<file path="config.mk">
export PLATFORM = asap7
export DESIGN_NAME = uart_tx
export DESIGN_NICKNAME = d
export VERILOG_FILES = /design/src/rtl/uart_pkg.sv /design/src/rtl/uart_bit_timer.sv /design/src/rtl/uart_tx.sv
export SDC_FILE = /design/constraint.sdc
export NUM_CORES = 1
export LEC_CHECK = 0
export ABC_CLOCK_PERIOD_IN_PS = 660
export BUFFER_PORTS_ARGS = -buffer_cell BUFx2_ASAP7_75t_R
export CORE_UTILIZATION = 61
export CORNER = WC
export DETAILED_ROUTE_END_ITERATION = 16
export HOLD_SLACK_MARGIN = 6.0
export PLACE_DENSITY_LB_ADDON = 0.2
export SETUP_SLACK_MARGIN = 20.0
export SLEW_MARGIN = 10
export SYNTH_ARGS = -nofsm -noshare
export SYNTH_HDL_FRONTEND = slang
export SYNTH_SLANG_ARGS = --single-unit
export TNS_END_PERCENT = 5
</file>
<file path="constraint.sdc">
# times in ps, capacitances in fF
create_clock -name clk -period 660 [get_ports clk]
set_input_delay 33 -clock clk [delete_from_list [all_inputs] [get_ports clk]]
set_output_delay 33 -clock clk [all_outputs]
set_load 1 [all_outputs]
</file>
<file path="src/rtl/uart_pkg.sv">
// Shared definitions for the UART transmitter: FSM state encoding and
// default frame geometry.
package uart_pkg;

    typedef enum logic [1:0] {
        IDLE  = 2'd0,
        START = 2'd1,
        DATA  = 2'd2,
        STOP  = 2'd3
    } state_t;

    localparam int DEFAULT_B    = 8;
    localparam int DEFAULT_DVSR = 16;

endpackage

</file>
<file path="src/rtl/uart_bit_timer.sv">
// Bit-period counter: counts 0..DVSR-1 and pulses tick on the last count.
// A synchronous clear restarts the period from zero.
module uart_bit_timer
    import uart_pkg::*;
#(
    parameter int DVSR = DEFAULT_DVSR
) (
    input  logic clk,
    input  logic reset,
    input  logic clr,
    output logic tick
);

    localparam int CW = (DVSR > 1) ? $clog2(DVSR) : 1;

    logic [CW-1:0] cnt_q;
    logic [CW-1:0] cnt_d;

    assign tick = (cnt_q == CW'(DVSR - 1));

    always_comb begin
        cnt_d = cnt_q + CW'(1);
        if (clr || tick) begin
            cnt_d = '0;
        end
    end

    always_ff @(posedge clk) begin
        if (reset) begin
            cnt_q <= '0;
        end else begin
            cnt_q <= cnt_d;
        end
    end

endmodule

</file>
<file path="src/rtl/uart_tx.sv">
// UART transmitter that pops bytes straight from a FIFO read port and
// serialises them as start bit, B data bits (LSB first) and one stop bit.
module uart_tx
    import uart_pkg::*;
#(
    parameter int B    = DEFAULT_B,
    parameter int DVSR = DEFAULT_DVSR
) (
    input  logic         clk,
    input  logic         reset,
    input  logic         fifo_empty,
    input  logic [B-1:0] fifo_r_data,
    output logic         fifo_rd,
    output logic         tx,
    output logic         tx_busy,
    output logic         tx_done_tick
);

    localparam int IW = $clog2(B);

    state_t        state_q, state_d;
    logic [IW-1:0] idx_q, idx_d;
    logic [B-1:0]  shift_q, shift_d;
    logic          tx_q, tx_d;
    logic          rd_req;
    logic          tick;
    logic          timer_clr;

    // The timer sits at zero in IDLE and restarts on every state change,
    // so each phase is exactly one bit period long.
    assign timer_clr = (state_q == IDLE) || (state_d != state_q);

    uart_bit_timer #(.DVSR(DVSR)) u_timer (
        .clk   (clk),
        .reset (reset),
        .clr   (timer_clr),
        .tick  (tick)
    );

    always_comb begin
        state_d = state_q;
        idx_d   = idx_q;
        shift_d = shift_q;
        tx_d    = tx_q;
        rd_req  = 1'b0;
        case (state_q)
            IDLE: begin
                if (!fifo_empty) begin
                    rd_req  = 1'b1;
                    shift_d = fifo_r_data;
                    tx_d    = 1'b0;
                    state_d = START;
                end
            end
            START: begin
                if (tick) begin
                    tx_d    = shift_q[0];
                    state_d = DATA;
                end
            end
            DATA: begin
                if (tick) begin
                    if (idx_q == IW'(B - 1)) begin
                        idx_d   = '0;
                        tx_d    = 1'b1;
                        state_d = STOP;
                    end else begin
                        idx_d   = idx_q + IW'(1);
                        shift_d = shift_q >> 1;
                        tx_d    = shift_q[1];
                    end
                end
            end
            STOP: begin
                if (tick) begin
                    state_d = IDLE;
                end
            end
            default: begin
                state_d = IDLE;
            end
        endcase
    end

    always_ff @(posedge clk) begin
        if (reset) begin
            state_q <= IDLE;
            idx_q   <= '0;
            shift_q <= '0;
            tx_q    <= 1'b1;
        end else begin
            state_q <= state_d;
            idx_q   <= idx_d;
            shift_q <= shift_d;
            tx_q    <= tx_d;
        end
    end

    // The pop strobe must stay low while reset is held, even in IDLE.
    assign fifo_rd      = rd_req && !reset;
    assign tx           = tx_q;
    assign tx_busy      = (state_q != IDLE);
    assign tx_done_tick = (state_q == STOP) && tick;

endmodule

</file>
<file path="asap7_excerpts/config.mk">
# From asap7/config.mk (excerpt)
# The design's config.mk overrides what is set with ?=.
export DONT_USE_CELLS          = *x1p*_ASAP7* *xp*_ASAP7*
export DONT_USE_CELLS          += SDF* ICG*
export IO_PLACER_H             ?= M4
export IO_PLACER_V             ?= M5
export PLACE_DENSITY ?= 0.60
export MIN_ROUTING_LAYER       ?= M2
export MIN_CLK_ROUTING_LAYER   ?= M4
export MAX_ROUTING_LAYER       ?= M7
</file>
<file path="asap7_excerpts/tech.lef">
# From asap7/lef/asap7_tech_1x_201209.lef (excerpt)
LAYER M2
  TYPE ROUTING ;
  DIRECTION HORIZONTAL ;
  WIDTH 0.018 ;
  PITCH 0.045 0.036 ;
END M2
LAYER M3
  TYPE ROUTING ;
  DIRECTION VERTICAL ;
  PITCH 0.036 ;
  WIDTH 0.018 ;
END M3
LAYER M4
  TYPE ROUTING ;
  DIRECTION HORIZONTAL ;
  PITCH 0.048 ;
  WIDTH 0.024 ;
END M4
LAYER M5
  TYPE ROUTING ;
  DIRECTION VERTICAL ;
  PITCH 0.048 ;
  WIDTH 0.024 ;
END M5
LAYER M6
  TYPE ROUTING ;
  DIRECTION HORIZONTAL ;
  PITCH 0.064 ;
  WIDTH 0.032 ;
END M6
LAYER M7
  TYPE ROUTING ;
  DIRECTION VERTICAL ;
  PITCH 0.064 ;
  WIDTH 0.032 ;
  TYPE ROUTING ;
  DIRECTION VERTICAL ;
END M7
# From asap7/lef/asap7sc7p5t_28_R_1x_220121a.lef (excerpt)
SITE asap7sc7p5t
  CLASS CORE ;
  SIZE 0.054 BY 0.270 ;
END asap7sc7p5t
</file>
<file path="asap7_excerpts/setRC.tcl">
# From asap7/setRC.tcl (excerpt)
# kohm/um and fF/um, for estimates until the routed wires are extracted.
set_layer_rc -layer M2 -resistance 4.62311E-02 -capacitance 1.84542E-01
set_layer_rc -layer M3 -resistance 3.63251E-02 -capacitance 1.53955E-01
set_layer_rc -layer M4 -resistance 2.03083E-02 -capacitance 1.89434E-01
set_layer_rc -layer M5 -resistance 1.93005E-02 -capacitance 1.71593E-01
set_layer_rc -layer M6 -resistance 1.18619E-02 -capacitance 1.76146E-01
set_layer_rc -layer M7 -resistance 1.25311E-02 -capacitance 1.47030E-01
set_wire_rc -signal -resistance 3.23151E-02 -capacitance 1.73323E-01
set_wire_rc -clock -resistance 5.13971E-02 -capacitance 1.44549E-01
</file>
<file path="asap7_excerpts/cells.lib">
/* An excerpt, not the whole library; the values are those that the flow read. Cells: for some kinds
   of gate, the type with the most total area after synthesis of run 1. Some cells of the worst
   setup path after layout of run 1 are included. Some of that path's arcs have their delay table,
   in full. The other tables are samples, cut to their first index points. All files have the units
   and conditions of the first. Other cells, attributes and tables are omitted. */
/* asap7/lib/NLDM/asap7sc7p5t_AO_RVT_SS_nldm_211120.lib.gz */
library (asap7sc7p5t_AO_RVT_SS_nldm_211120) {
  delay_model : table_lookup;
  capacitive_load_unit (1,ff);
  leakage_power_unit : "1pW";
  time_unit : "1ps";
  voltage_unit : "1V";
  input_threshold_pct_fall : 50;
  input_threshold_pct_rise : 50;
  nom_temperature : 100;
  nom_voltage : 0.63;
  output_threshold_pct_fall : 50;
  output_threshold_pct_rise : 50;
  slew_lower_threshold_pct_fall : 10;
  slew_lower_threshold_pct_rise : 10;
  slew_upper_threshold_pct_fall : 90;
  slew_upper_threshold_pct_rise : 90;
  operating_conditions (PVT_0P63V_100C) {
    process : 1;
    temperature : 100;
    voltage : 0.63;
  }
  cell (AO21x1_ASAP7_75t_R) {
    area : 0.08748;
    leakage_power () {
      value : 1595.57;
    }
    pin (Y) {
      direction : output;
      function : "(A1 * A2) + (B)";
    }
    pin (A1) {
      direction : input;
      capacitance : 0.514506;
      rise_capacitance : 0.514506;
      fall_capacitance : 0.50706;
    }
    pin (A2) {
      direction : input;
      capacitance : 0.528252;
      rise_capacitance : 0.528014;
      fall_capacitance : 0.528252;
    }
    pin (B) {
      direction : input;
      capacitance : 0.529141;
      rise_capacitance : 0.525341;
      fall_capacitance : 0.529141;
    }
  }
}
/* asap7/lib/NLDM/asap7sc7p5t_INVBUF_RVT_SS_nldm_220122.lib.gz */
library (asap7sc7p5t_INVBUF_RVT_SS_nldm_211120) {
  lu_table_template (delay_template_7x7_x1) {
    variable_1 : input_net_transition;
    variable_2 : total_output_net_capacitance;
  }
  cell (BUFx6f_ASAP7_75t_R) {
    area : 0.1458;
    leakage_power () {
      value : 5657.71;
    }
    pin (Y) {
      direction : output;
      function : "A";
    }
    pin (A) {
      direction : input;
      capacitance : 1.11924;
      rise_capacitance : 1.11924;
      fall_capacitance : 1.11802;
    }
  }
  cell (INVx1_ASAP7_75t_R) {
    area : 0.04374;
    pin (Y) {
      direction : output;
      function : "!A";
      timing () {
        related_pin : "A";
        timing_sense : negative_unate;
        timing_type : combinational;
        cell_fall (delay_template_7x7_x1) {
          index_1 ("5, 10, 20, 40, 80, 160, 320");
          index_2 ("0.72, 1.44, 2.88, 5.76, 11.52, 23.04, 46.08");
          values ( \
            "8.10077, 11.6397, 18.61, 32.5206, 60.4052, 116.053, 227.272", \
            "10.0385, 13.475, 20.5114, 34.4091, 62.2385, 117.783, 229.035", \
            "13.3213, 17.2632, 24.2587, 38.2193, 66.037, 121.527, 232.688", \
            "17.9629, 23.5335, 31.9242, 45.8725, 73.6283, 129.002, 240.03", \
            "24.2246, 32.2549, 44.0278, 61.344, 89.3587, 144.255, 254.776", \
            "32.7812, 43.8698, 60.0924, 84.6722, 119.795, 176.055, 286.655", \
            "43.8774, 59.4999, 82.2933, 116.631, 166.354, 236.966, 349.355" \
          );
        }
      }
    }
    pin (A) {
      direction : input;
      capacitance : 0.578766;
      rise_capacitance : 0.578766;
      fall_capacitance : 0.578112;
    }
  }
}
/* asap7/lib/NLDM/asap7sc7p5t_OA_RVT_SS_nldm_211120.lib.gz */
library (asap7sc7p5t_OA_RVT_SS_nldm_211120) {
  lu_table_template (delay_template_7x7_x1) {
    variable_1 : input_net_transition;
    variable_2 : total_output_net_capacitance;
  }
  cell (OA211x2_ASAP7_75t_R) {
    area : 0.11664;
    pin (Y) {
      direction : output;
      function : "(A1 * B * C) + (A2 * B * C)";
      timing () {
        related_pin : "A1";
        timing_sense : positive_unate;
        timing_type : combinational;
        cell_fall (delay_template_7x7_x1) {
          index_1 ("5, 10, 20, 40, 80, 160, 320");
          index_2 ("1.44, 2.88, 5.76, 11.52, 23.04, 46.08, 92.16");
          values ( \
            "48.7493, 54.8439, 64.547, 80.7502, 109.99, 166.318, 278.167", \
            "49.9649, 56.0692, 65.7736, 81.9416, 111.195, 167.538, 279.357", \
            "52.2261, 58.3237, 67.9616, 84.1614, 113.373, 169.702, 281.57", \
            "56.8861, 62.9885, 72.6912, 88.8438, 118.083, 174.419, 286.267", \
            "65.9658, 72.1268, 81.8807, 97.9023, 127.023, 183.384, 295.138", \
            "79.7234, 86.2773, 96.5354, 113.163, 142.785, 199.203, 310.913", \
            "99.7409, 106.917, 117.877, 135.451, 165.633, 221.99, 334.234" \
          );
        }
      }
    }
    pin (A1) {
      direction : input;
      capacitance : 0.452518;
      rise_capacitance : 0.450054;
      fall_capacitance : 0.452518;
    }
    pin (A2) {
      direction : input;
      capacitance : 0.481403;
      rise_capacitance : 0.481403;
      fall_capacitance : 0.480953;
    }
    pin (B) {
      direction : input;
      capacitance : 0.364942;
      rise_capacitance : 0.364942;
      fall_capacitance : 0.359935;
    }
    pin (C) {
      direction : input;
      capacitance : 0.375156;
      rise_capacitance : 0.375156;
      fall_capacitance : 0.368269;
    }
  }
}
/* asap7/lib/NLDM/asap7sc7p5t_SEQ_RVT_SS_nldm_220123.lib */
library (asap7sc7p5t_SEQ_RVT_SS_nldm_220123) {
  power_lut_template (passive_power_template_7x1) {
    variable_1 : input_transition_time;
  }
  cell (DFFHQNx1_ASAP7_75t_R) {
    area : 0.2916;
    leakage_power () {
      value : 3148.24;
    }
    pin (QN) {
      direction : output;
      function : "IQN";
    }
    pin (CLK) {
      direction : input;
      capacitance : 0.446638;
      rise_capacitance : 0.446567;
      fall_capacitance : 0.446638;
      internal_power () {
        when : "(!D * !QN)";
        fall_power (passive_power_template_7x1) {
          index_1 ("5, 10, 20");
          values ( \
            "0.451302, 0.449199, 0.445102" \
          );
        }
      }
    }
    pin (D) {
      direction : input;
      capacitance : 0.524726;
      rise_capacitance : 0.524726;
      fall_capacitance : 0.518657;
    }
    ff (IQN,IQNN) {
      clocked_on : "CLK";
      next_state : "!D";
    }
  }
}
/* asap7/lib/NLDM/asap7sc7p5t_SIMPLE_RVT_SS_nldm_211120.lib.gz */
library (asap7sc7p5t_SIMPLE_RVT_SS_nldm_211120) {
  cell (AND3x1_ASAP7_75t_R) {
    area : 0.08748;
    leakage_power () {
      value : 1507.8;
    }
    pin (Y) {
      direction : output;
      function : "(A * B * C)";
    }
    pin (A) {
      direction : input;
      capacitance : 0.548668;
      rise_capacitance : 0.547046;
      fall_capacitance : 0.548668;
    }
    pin (B) {
      direction : input;
      capacitance : 0.511133;
      rise_capacitance : 0.511133;
      fall_capacitance : 0.501984;
    }
    pin (C) {
      direction : input;
      capacitance : 0.510343;
      rise_capacitance : 0.510343;
      fall_capacitance : 0.499426;
    }
  }
}
</file>
-- Word-level counts from Yosys, hierarchy flattened
Index checks and enable logic that the tools add are counted.
- ROM bits: 0
- input port bits: 11
- bits in writable memories: 0
- register bits: 18
- output and inout port bits: 4
- logic and storage cells: 48
- memories: 0
- latch bits: 0
- equality and inequality tests: 10
- bitwise logic cells: 0
- shifts and indexed selects: 0
- multiplexer cells: 18
- $lt $le $gt $ge: 0
- $add $sub $neg: 2
- $mul: 0
- reductions and logical operators: 13
- divide/modulo/power cells: 0
- operator list (operator ; number):
    $mux W8 ; 3
    $pmux W8 S2 ; 1
    $mux W2 ; 5
    $ne A2 B2 Y1 const B ; 4
    $pmux W2 S4 ; 1
    $reduce_and A4 Y1 ; 2
    $mux W1 ; 6
    $add A4 B1 Y4 const B ; 1
    $eq A2 B2 Y1 const B ; 2
    $eq A4 B4 Y1 const B ; 1
    $reduce_bool A2 Y1 ; 2
    $add A3 B1 Y3 const B ; 1
    $eq A3 B3 Y1 const B ; 1
    $mux W3 ; 1
    $pmux W1 S3 ; 1
    $reduce_bool A3 Y1 ; 1
    $eq A2 B1 Y1 const B ; 1
    $logic_and A1 B1 Y1 ; 2
    $logic_not A2 Y1 ; 1
    $logic_or A1 B1 Y1 ; 2
    $ne A2 B2 Y1 ; 1
    $reduce_and A2 Y1 ; 1
    $reduce_or A2 Y1 ; 1
    $logic_not A1 Y1 ; 1

-- Logic depth before layout (Yosys ltp)
Gate-level depths: netlist of run 1.
- word-level depth: 8
- depth in mapped cells: 7
- depth with buffers taken out: 4

-- By module
Synthesis of run 1 repeated with hierarchy kept, for this count alone.
- cells, all modules: 117
- area total of the unflattened synthesis: 14.813 sq um
- modules (own cells, without submodules) (module ; instances ; area an instance (sq um) ; cells each ; sequential area each (sq um)):
    uart_tx ; 1 ; 12.174 ; 100 ; 4.082
    uart_bit_timer ; 1 ; 2.639 ; 17 ; 1.166

-- Worst setup path before layout of run 1
No wires, ideal clock.
- path type: reg2reg
- start: register u_timer.cnt_q[0]
- end: register idx_q[2]
- period minus slack after synthesis: 394.3 ps
- stages on the path, launching flop included: 6
- setup slack: 265.7 ps
- arrival: 366.2 ps
- path buffers: 1
- data required time: 631.9 ps
- library setup time: 28.1 ps
- cells stage by stage: DFFHQNx1 OR4x1 BUFx4f OR5x2 XOR2x2 AND2x2
- word-level cells in the longest chain between the ends: 2
- RTL lines (item ; RTL line ; RTL):
    start: declaration ; uart_bit_timer.sv:16 ; logic [CW-1:0] cnt_q;
    start signal: assignment ; uart_bit_timer.sv:32 ; cnt_q <= cnt_d;
    $eq A4 B4 Y1 ; uart_bit_timer.sv:19 ; assign tick = (cnt_q == CW'(DVSR - 1));
    $reduce_and A2 Y1 (no source line) ; -- ;
    end signal: assignment ; uart_tx.sv:93 ; idx_q <= idx_d;
    end: declaration ; uart_tx.sv:22 ; logic [IW-1:0] idx_q, idx_d;
Every way passes these cells.
A chain may end at the register's enable or synchronous reset.

-- Worst setup path after layout of run 1
- start: register state_q[1]
- end: register shift_q[5]
- word-level cells in the longest chain between the ends: 3
- elaborated cells on any way between the ends: 8
- those cells by class: eq/ne (4); mux (1); reduce/logical (3)
- RTL lines (item ; RTL line ; RTL):
    start: declaration ; uart_tx.sv:21 ; state_t state_q, state_d;
    start signal: assignment ; uart_tx.sv:92 ; state_q <= state_d;
    $eq A2 B2 Y1 or $logic_not A2 Y1 (tied branches) ; uart_tx.sv:46 ; case (state_q)
    $ne A2 B2 Y1 (no source line) or $reduce_bool A2 Y1 (tied branches) ; -- ;
    $reduce_and A4 Y1 (no source line) ; -- ;
    end signal: assignment ; uart_tx.sv:94 ; shift_q <= shift_d;
    end: declaration ; uart_tx.sv:23 ; logic [B-1:0] shift_q, shift_d;
Parallel ways exist; a longest one is shown, timed or not.

-- Use of the excerpt's cells after synthesis of run 1
- cells by type (cell ; number ; area of all instances (sq um)):
    DFFHQNx1 ; 18 ; 5.249
    BUFx6f ; 9 ; 1.312
    AO21x1 ; 13 ; 1.137
    AND3x1 ; 11 ; 0.962
    OA211x2 ; 8 ; 0.933
    INVx1 ; 13 ; 0.569
    other types (20) ; 42 ; 4.651
    all cells ; 114 ; 14.813

-- Worst setup path after layout of run 1, arc by arc
Loads are pin plus wire capacitance. Wire resistance can move a delay away from a plain table lookup.
- path type: reg2reg
- launch clock arrival: 65.9 ps
- arcs (cell ; arc ; transitions ; input wire delay (ps) ; slew at the input (ps) ; output load (fF) ; cell delay (ps)):
    DFFHQNx1 ; CLK -> QN ; rise -> rise ; 0.0 ; 45.7 ; 7.93 ; 137.6
    INVx1 ; A -> Y ; rise -> fall ; 0.5 ; 131.5 ; 9.15 ; 94.8
    OA211x2 ; A1 -> Y ; fall -> fall ; 0.7 ; 122.0 ; 7.32 ; 93.8
    NAND2x2 ; A -> Y ; fall -> rise ; 0.5 ; 56.3 ; 4.48 ; 42.9
    OA211x2 ; A1 -> Y ; rise -> rise ; 0.2 ; 52.2 ; 0.66 ; 48.3
- arrival: 485.3 ps
- data required time: 710.3 ps
- setup slack: 225.0 ps

==> results.tsv, run 1 <==
metric	value	unit
htreeDepth	1	
gp_congestion	0.502	
ys.flop_type	DFFHQNx1	
cts_hold_buf	1	
grt_util_all_layers	6.09	%
power_frac_seq	59.6	%
rsz0062_at_grt	false	
num_io_pins	15	
switchingPower	11.8	µW
cp.arrival	485	ps
post-route-period-util	65.9	%
syn_area	14.8	µm²
routed_via_density	6.62	
fillers	125	
synthArstFlopShare	0	%
diodes	0	
overflow	0	
ys_ff_latch	18	
finalCriticalPeriod	435	ps
grt_pass1_vias	943	
maxCapViolCount	0	
synth_nets	125	
die_w	6.93	µm
clk_latency	66	ps
p_sw_share	25.3	%
outcome	finished clean	
drtPass1Iterations	2	
pwr-share-clk	23.4	%
die_h	6.93	µm
rows	17	
cp_slowest_stage_delay	138	ps
area_growth_syn_to_layout	4.82	%
worstPathMaxFanout	11	
cts_sinks	18	
synth.distinct_cells	26	
ir_drop	1020	µV
drtIter0Drc	11	
grt_first_pass_wirelength	391	µm
syn_inst	114	
end_kind	register	
slew_headroom	50.6	%
wl_m2	86	µm
fin_cells	154	
hold_violations	0	
die-area	48.0	µm²
floorplan.core_area	22.3	µm²
vias	1020	
setup.worst_path.start	state_q[1]$_SDFF_PP0_	
r2r-start	state_q[1]$_SDFF_PP0_	
min_path_type	primary input to register	
final_nets	133	
avgRoutedWirePerCell	1.45	µm
fin_skew	5.93	ps
avgSynthCellArea	0.130	µm²
crit_top_cell	OA211x2	
cts.path.max_buffers	2	
timing.setup.tns	0	ps
crit_chain	INVx1, OA211x2, NAND2x2, OA211x2	
worstSetupPathType	register to register	
dp_hpwl	166	µm
m3_length	104	µm
layout-drive-gt1-share	35.8	%
finalSetupViolCount	0	
p_leak	173	nW
grt_start_max_net_pins	15	
cts_made_buffers	3	
crit_family	compound AO/OA/AOI/OAI gates	
cts_root_buf	BUFx2	
postCtsSetupRepairBufs	0	
start_util	66.4	%
crit_required	710	ps
pwr-share-comb	17.0	%
ant_nets	0	
cts_resized	0	
port_buffers	14	
drv_slew	0	
clk_pin_slew	46	ps
cp_slowest_cell	DFFHQNx1	
min_from	fifo_empty	
drcViolationCount	0	
power.density	3010	mW/mm²
wl_m4	18	µm
internal-power	34.7	µW
worst_setup_path_start_kind	register	
yosysWarnings	1	
cts_tree	built	
placed_cells	150	
totalWireLength	224	µm
synth-seq-area-share	35.4	%
critical_path_buf_inv_count	1	
max_freq	2.30	GHz
worstMarginPinSlew	158	ps
[power groups by stage]
stage	Combinational (mW)	Sequential (mW)	Clock, mW
detailed placement	0.00781	0.0289	0
global placement	0.00774	0.0289	0
finish	0.00793	0.0278	0.0109
global route	0.00838	0.0279	0.0116
floorplan	0.00848	0.0285	0
CTS	0.00792	0.0278	0.0113
[sequential cells by signal, indices dropped and copies added, names as in the netlist]
name           count
idx_q              3
shift_q            8
state_q            2
tx                 1
u_timer.cnt_q      4
[final timing paths]
check                            end  slack [ps]  cells past startpoint
max reg2reg  shift_q[5]$_SDFFE_PP0P_         225                      4
min reg2reg  shift_q[0]$_SDFFE_PP0P_          88                      1
min          shift_q[7]$_SDFFE_PP0P_           8                      3
max          shift_q[5]$_SDFFE_PP0P_         225                      4
[cell type report]
| type | count | area, µm² | area share, % |
|---|---|---|---|
| Inverter | 13 | 0.569 | 3.66 |
| Multi-Input combinational cell | 71 | 7.41 | 47.7 |
| Sequential cell | 18 | 5.25 | 33.8 |
| Clock buffer | 3 | 0.219 | 1.41 |
| Tap cell | 34 | 0.991 | 6.38 |
| Timing Repair Buffer | 15 | 1.09 | 7.04 |
[cells by family after synthesis]
logic type / share of synthesized area (%)
simple gates: 24.5
buf+inv: 14.6
xor+xnor: 5.41
flops: 35.4
compound gates: 20.1
[synth_stat cells, types with 2 or more instances]
library cell	count	area (µm²)
AND2x2	4	0.350
AND3x1	11	0.962
AO21x1	13	1.14
BUFx6f	9	1.31
DFFHQNx1	18	5.25
INVx1	13	0.569
NAND2x1	4	0.350
NAND2x2	2	0.292
NOR2x1	4	0.350
OA211x2	8	0.933
OAI21x1	4	0.467
OR2x2	2	0.175
OR3x1	4	0.350
OR4x1	2	0.204
OR5x2	2	0.262
XNOR2x2	2	0.321
XOR2x2	3	0.481
[metal layers]
metal / up-vias / share of wire (%) / GRT usage, %
M1: 398 / - / -
M2: 542 / 38 / 14.0
M3: 65 / 46 / 11.1
M4: 15 / 8.0 / 1.54
M5: 0 / 6.7 / 3.33
M6: 0 / 0 / 0
M7: - / 0 / 0
[layout by cell type, fill, tap and decap left out]
cell and instances:
BUFx2 18, DFFHQNx1 18, INVx1 13, AO21x1 13, AND3x1 11, OA211x2 8
NAND2x1 4, NOR2x1 4, OR3x1 4, OAI21x1 4, AND2x2 4, XOR2x2 3
OR4x1 2, OR2x2 2, NAND2x2 2, XNOR2x2 2, OR5x2 2, AOI21x1 1
OAI22x1 1, AND4x1 1, OR4x2 1, AND4x2 1, AOI211x1 1
[worst reg2reg max path, stage by stage, from the launching register on]
cell,delay (ps)
DFFHQNx1,138
INVx1,95
OA211x2,94
NAND2x2,43
OA211x2,49
[metrics by stage]
| step | area (µm²) | total power, mW | util (%) | hold WS [ps] | setup WS [ps] |
|---|---|---|---|---|---|
| after global routing | 15.5 | 0.0479 | 69.6 | 7.22 | 212 |
| after detailed placement | 15.2 | 0.0367 | 68.3 | 67.6 | 233 |
| after floorplan | 14.8 | 0.0370 | - | 24.3 | 266 |
| after CTS | 15.5 | 0.0470 | 69.6 | 6.23 | 228 |
| final | 15.5 | 0.0467 | 69.6 | 8.41 | 225 |
| after global placement | 15.2 | 0.0366 | 68.3 | 65.4 | 233 |
No activity file was read; power rests on OpenSTA's default activity.
==> run 2, diff against run 1 <==
- ABC_AREA: not set -> 1
- ABC_CLOCK_PERIOD_IN_PS: 660 -> 385
- CORE_UTILIZATION: 61 -> 52
- clock period: 660 -> 385 ps (I/O delays scaled with it)
==> run 2 against run 1 <==
Against the previous run:
- fmax up 19%
- cell count is 31% higher
- synthesized cell count is 19% higher
- final area up 30%
- non-clock buffer count up 13
- largest power group unchanged
- first-iteration DRC count grew to 3.4 times the previous value
==> results.tsv, run 2 <==
metric	value	unit
synth_top_area_cell	DFFHQNx1	
globalRoutem4Util	1.47	%
timing.setup.tns	0	ps
ys_ff_latch	18	
grt_util_all_layers	6.57	%
reg_top3	shift_q: 8 flops, u_timer.cnt_q: 4 flops, idx_q: 3 flops	
num_io_pins	15	
largest_reg_flops	8	
yosysWarnings	1	
fillers	175	
gp_congestion	0.463	
rows	20	
synth-seq-area-share	30.6	%
min_path_type	primary input to register	
finish.instance_area	20.2	µm²
max_freq	2.74	GHz
drcViolationCount	0	
synth_comb_area_leader	compound AO/OA/AOI/OAI gates	
grt_pass1_vias	1221	
synth.distinct_cells	21	
avgRoutedWirePerCell	1.39	µm
busiest_layer	M2	
floorplan.core_area	30.6	µm²
use_m3	13.2	%
diodes	0	
final_nets	174	
worstPathMaxFanout	9	
slew_headroom	55.5	%
die-area	59.9	µm²
synthArstFlopShare	0	%
cts_sinks	18	
maxCapViolCount	0	
vias	1164	
port_buffers	14	
r2r-start	state_q[1]$_SDFF_PP0_	
synth_compound_area_share	30.3	%
cp.arrival	413	ps
end_kind	register	
post_dp_cell_area	19.0	µm²
synthXorXnorAreaFrac	2.81	%
cts.path.max_buffers	2	
routed_via_density	5.79	
setup.worst_path.start	state_q[1]$_SDFF_PP0_	
die_h	7.74	µm
dp_hpwl	217	µm
synth.top_cells.by_area	DFFHQNx1, OAI21x1, AOI21x1	
layout_commonest_cell	BUFx2	
grt_util_m2	14.5	%
finalSetupViolCount	0	
outcome	finished clean	
start_util	56.0	%
hold_violations	0	
overflow	0	
ys.flop_type	DFFHQNx1	
largest_register	shift_q	
crit_required	433	ps
power.density	4190	mW/mm²
min_from	fifo_r_data[1]	
regArea	5.25	µm²
yosys.area_share.adder	0	%
drv_slew	0	
final_util	65.9	%
ant_nets	0	
grt_first_pass_wirelength	511	µm
drtPass1Iterations	2	
drtIter0Drc	37	
multi_input_area	10.2	µm²
area_growth_syn_to_layout	17.7	%
syn_inst	136	
synth.most_common_cell	OAI21x1	
post-route-period-util	94.9	%
worstSetupPathType	register to register	
rsz0062_at_grt	true	
clk_latency	66	ps
syn_area	17.1	µm²
worst_setup_path_start_kind	register	
htreeDepth	1	
grt_start_max_net_pins	13	
worstMarginPinSlew	143	ps
cts_root_buf	BUFx2	
finalCriticalPeriod	365	ps
avgSynthCellArea	0.126	µm²
layout-drive-gt1-share	31.7	%
final_cell_mix	BUFx2, OAI21x1, DFFHQNx1	
p_leak	227	nW
ir_drop	2880	µV
synth-simple-area-share	26.4	%
cts_made_buffers	3	
clk_pin_slew	47	ps
totalWireLength	279	µm
synth_nets	147	
synth_commonest_cells	OAI21x1, INVx1, DFFHQNx1	
die_w	7.74	µm
synth_top_area_share	30.6	%
cts_tree	built	
fin_skew	4.95	ps
-- run 2: timing repair --
item | in CTS | in global routing
endpoints found under the hold margin | 8 | 0
setup buffers | 6 | 2
hold buffers | 2 | 0
setup endpoints to repair | 2 | 14
pin swaps | 1 | 2
resized for setup | 6 | 1
-- run 2: final timing paths --
path / endpoint / depth (start not counted) / slack, ps
worst max-delay path: idx_q[1]$_SDFFE_PP0P_ / 7 / 20
worst min-delay path: shift_q[1]$_SDFFE_PP0P_ / 5 / 11
worst max register to register: idx_q[1]$_SDFFE_PP0P_ / 7 / 20
worst min register to register: tx$_SDFFE_PP1P_ / 3 / 102
-- run 2: where the power goes --
group	total (mW)	switching, mW	leakage [nW]	internal, mW
clock network	0.0194	0.0131	2.83	0.00632
logic	0.0180	0.0103	176	0.00759
registers	0.0471	0.00138	48.0	0.0456
total	0.0845	0.0247	227	0.0596
-- run 2: stage by stage --
step                      power (mW)  cells  hold slack, ps  setup WS (ps)
final                         0.0845    201            11.3           19.8
after global placement        0.0650    188            79.4           43.3
after global routing          0.0871    201            11.6           6.24
after floorplan               0.0622    136            25.3           56.5
after CTS                     0.0840    199            10.9           11.2
after detailed placement      0.0652    188            79.5           38.9
-- run 2: critical path, stage by stage, from the launching register on --
cell      delay (ps)
DFFHQNx1          97
BUFx2             41
INVx2             21
NAND2x2           27
BUFx6f            40
NOR2x1            43
AND2x2            44
OA21x2            31
-- run 2: layout make-up --
class,instances,area share [%]
flip-flops and latches,18,26.0
inverters,22,5.35
repair buffers,28,11.3
well taps,40,5.78
clock buffers,3,1.08
multi-input cells,90,50.5
-- run 2: layer usage --
| metal | vias to the layer above | wire length (µm) |
|---|---|---|
| M1 | 493 | - |
| M2 | 615 | 112 |
| M3 | 40 | 137 |
| M4 | 16 | 13 |
| M5 | 0 | 16 |
| M6 | 0 | 0 |
| M7 | - | 0 |
-- run 2: cells by family (layout without fill, tap and decap cells) --
logic type / after synthesis / in the layout
DFF: 18 / 18
and+or+nand+nor: 42 / 42
buffers and inverters: 28 / 53
AOI/OAI and AO/OA: 45 / 45
xor gates and xnor gates: 3 / 3
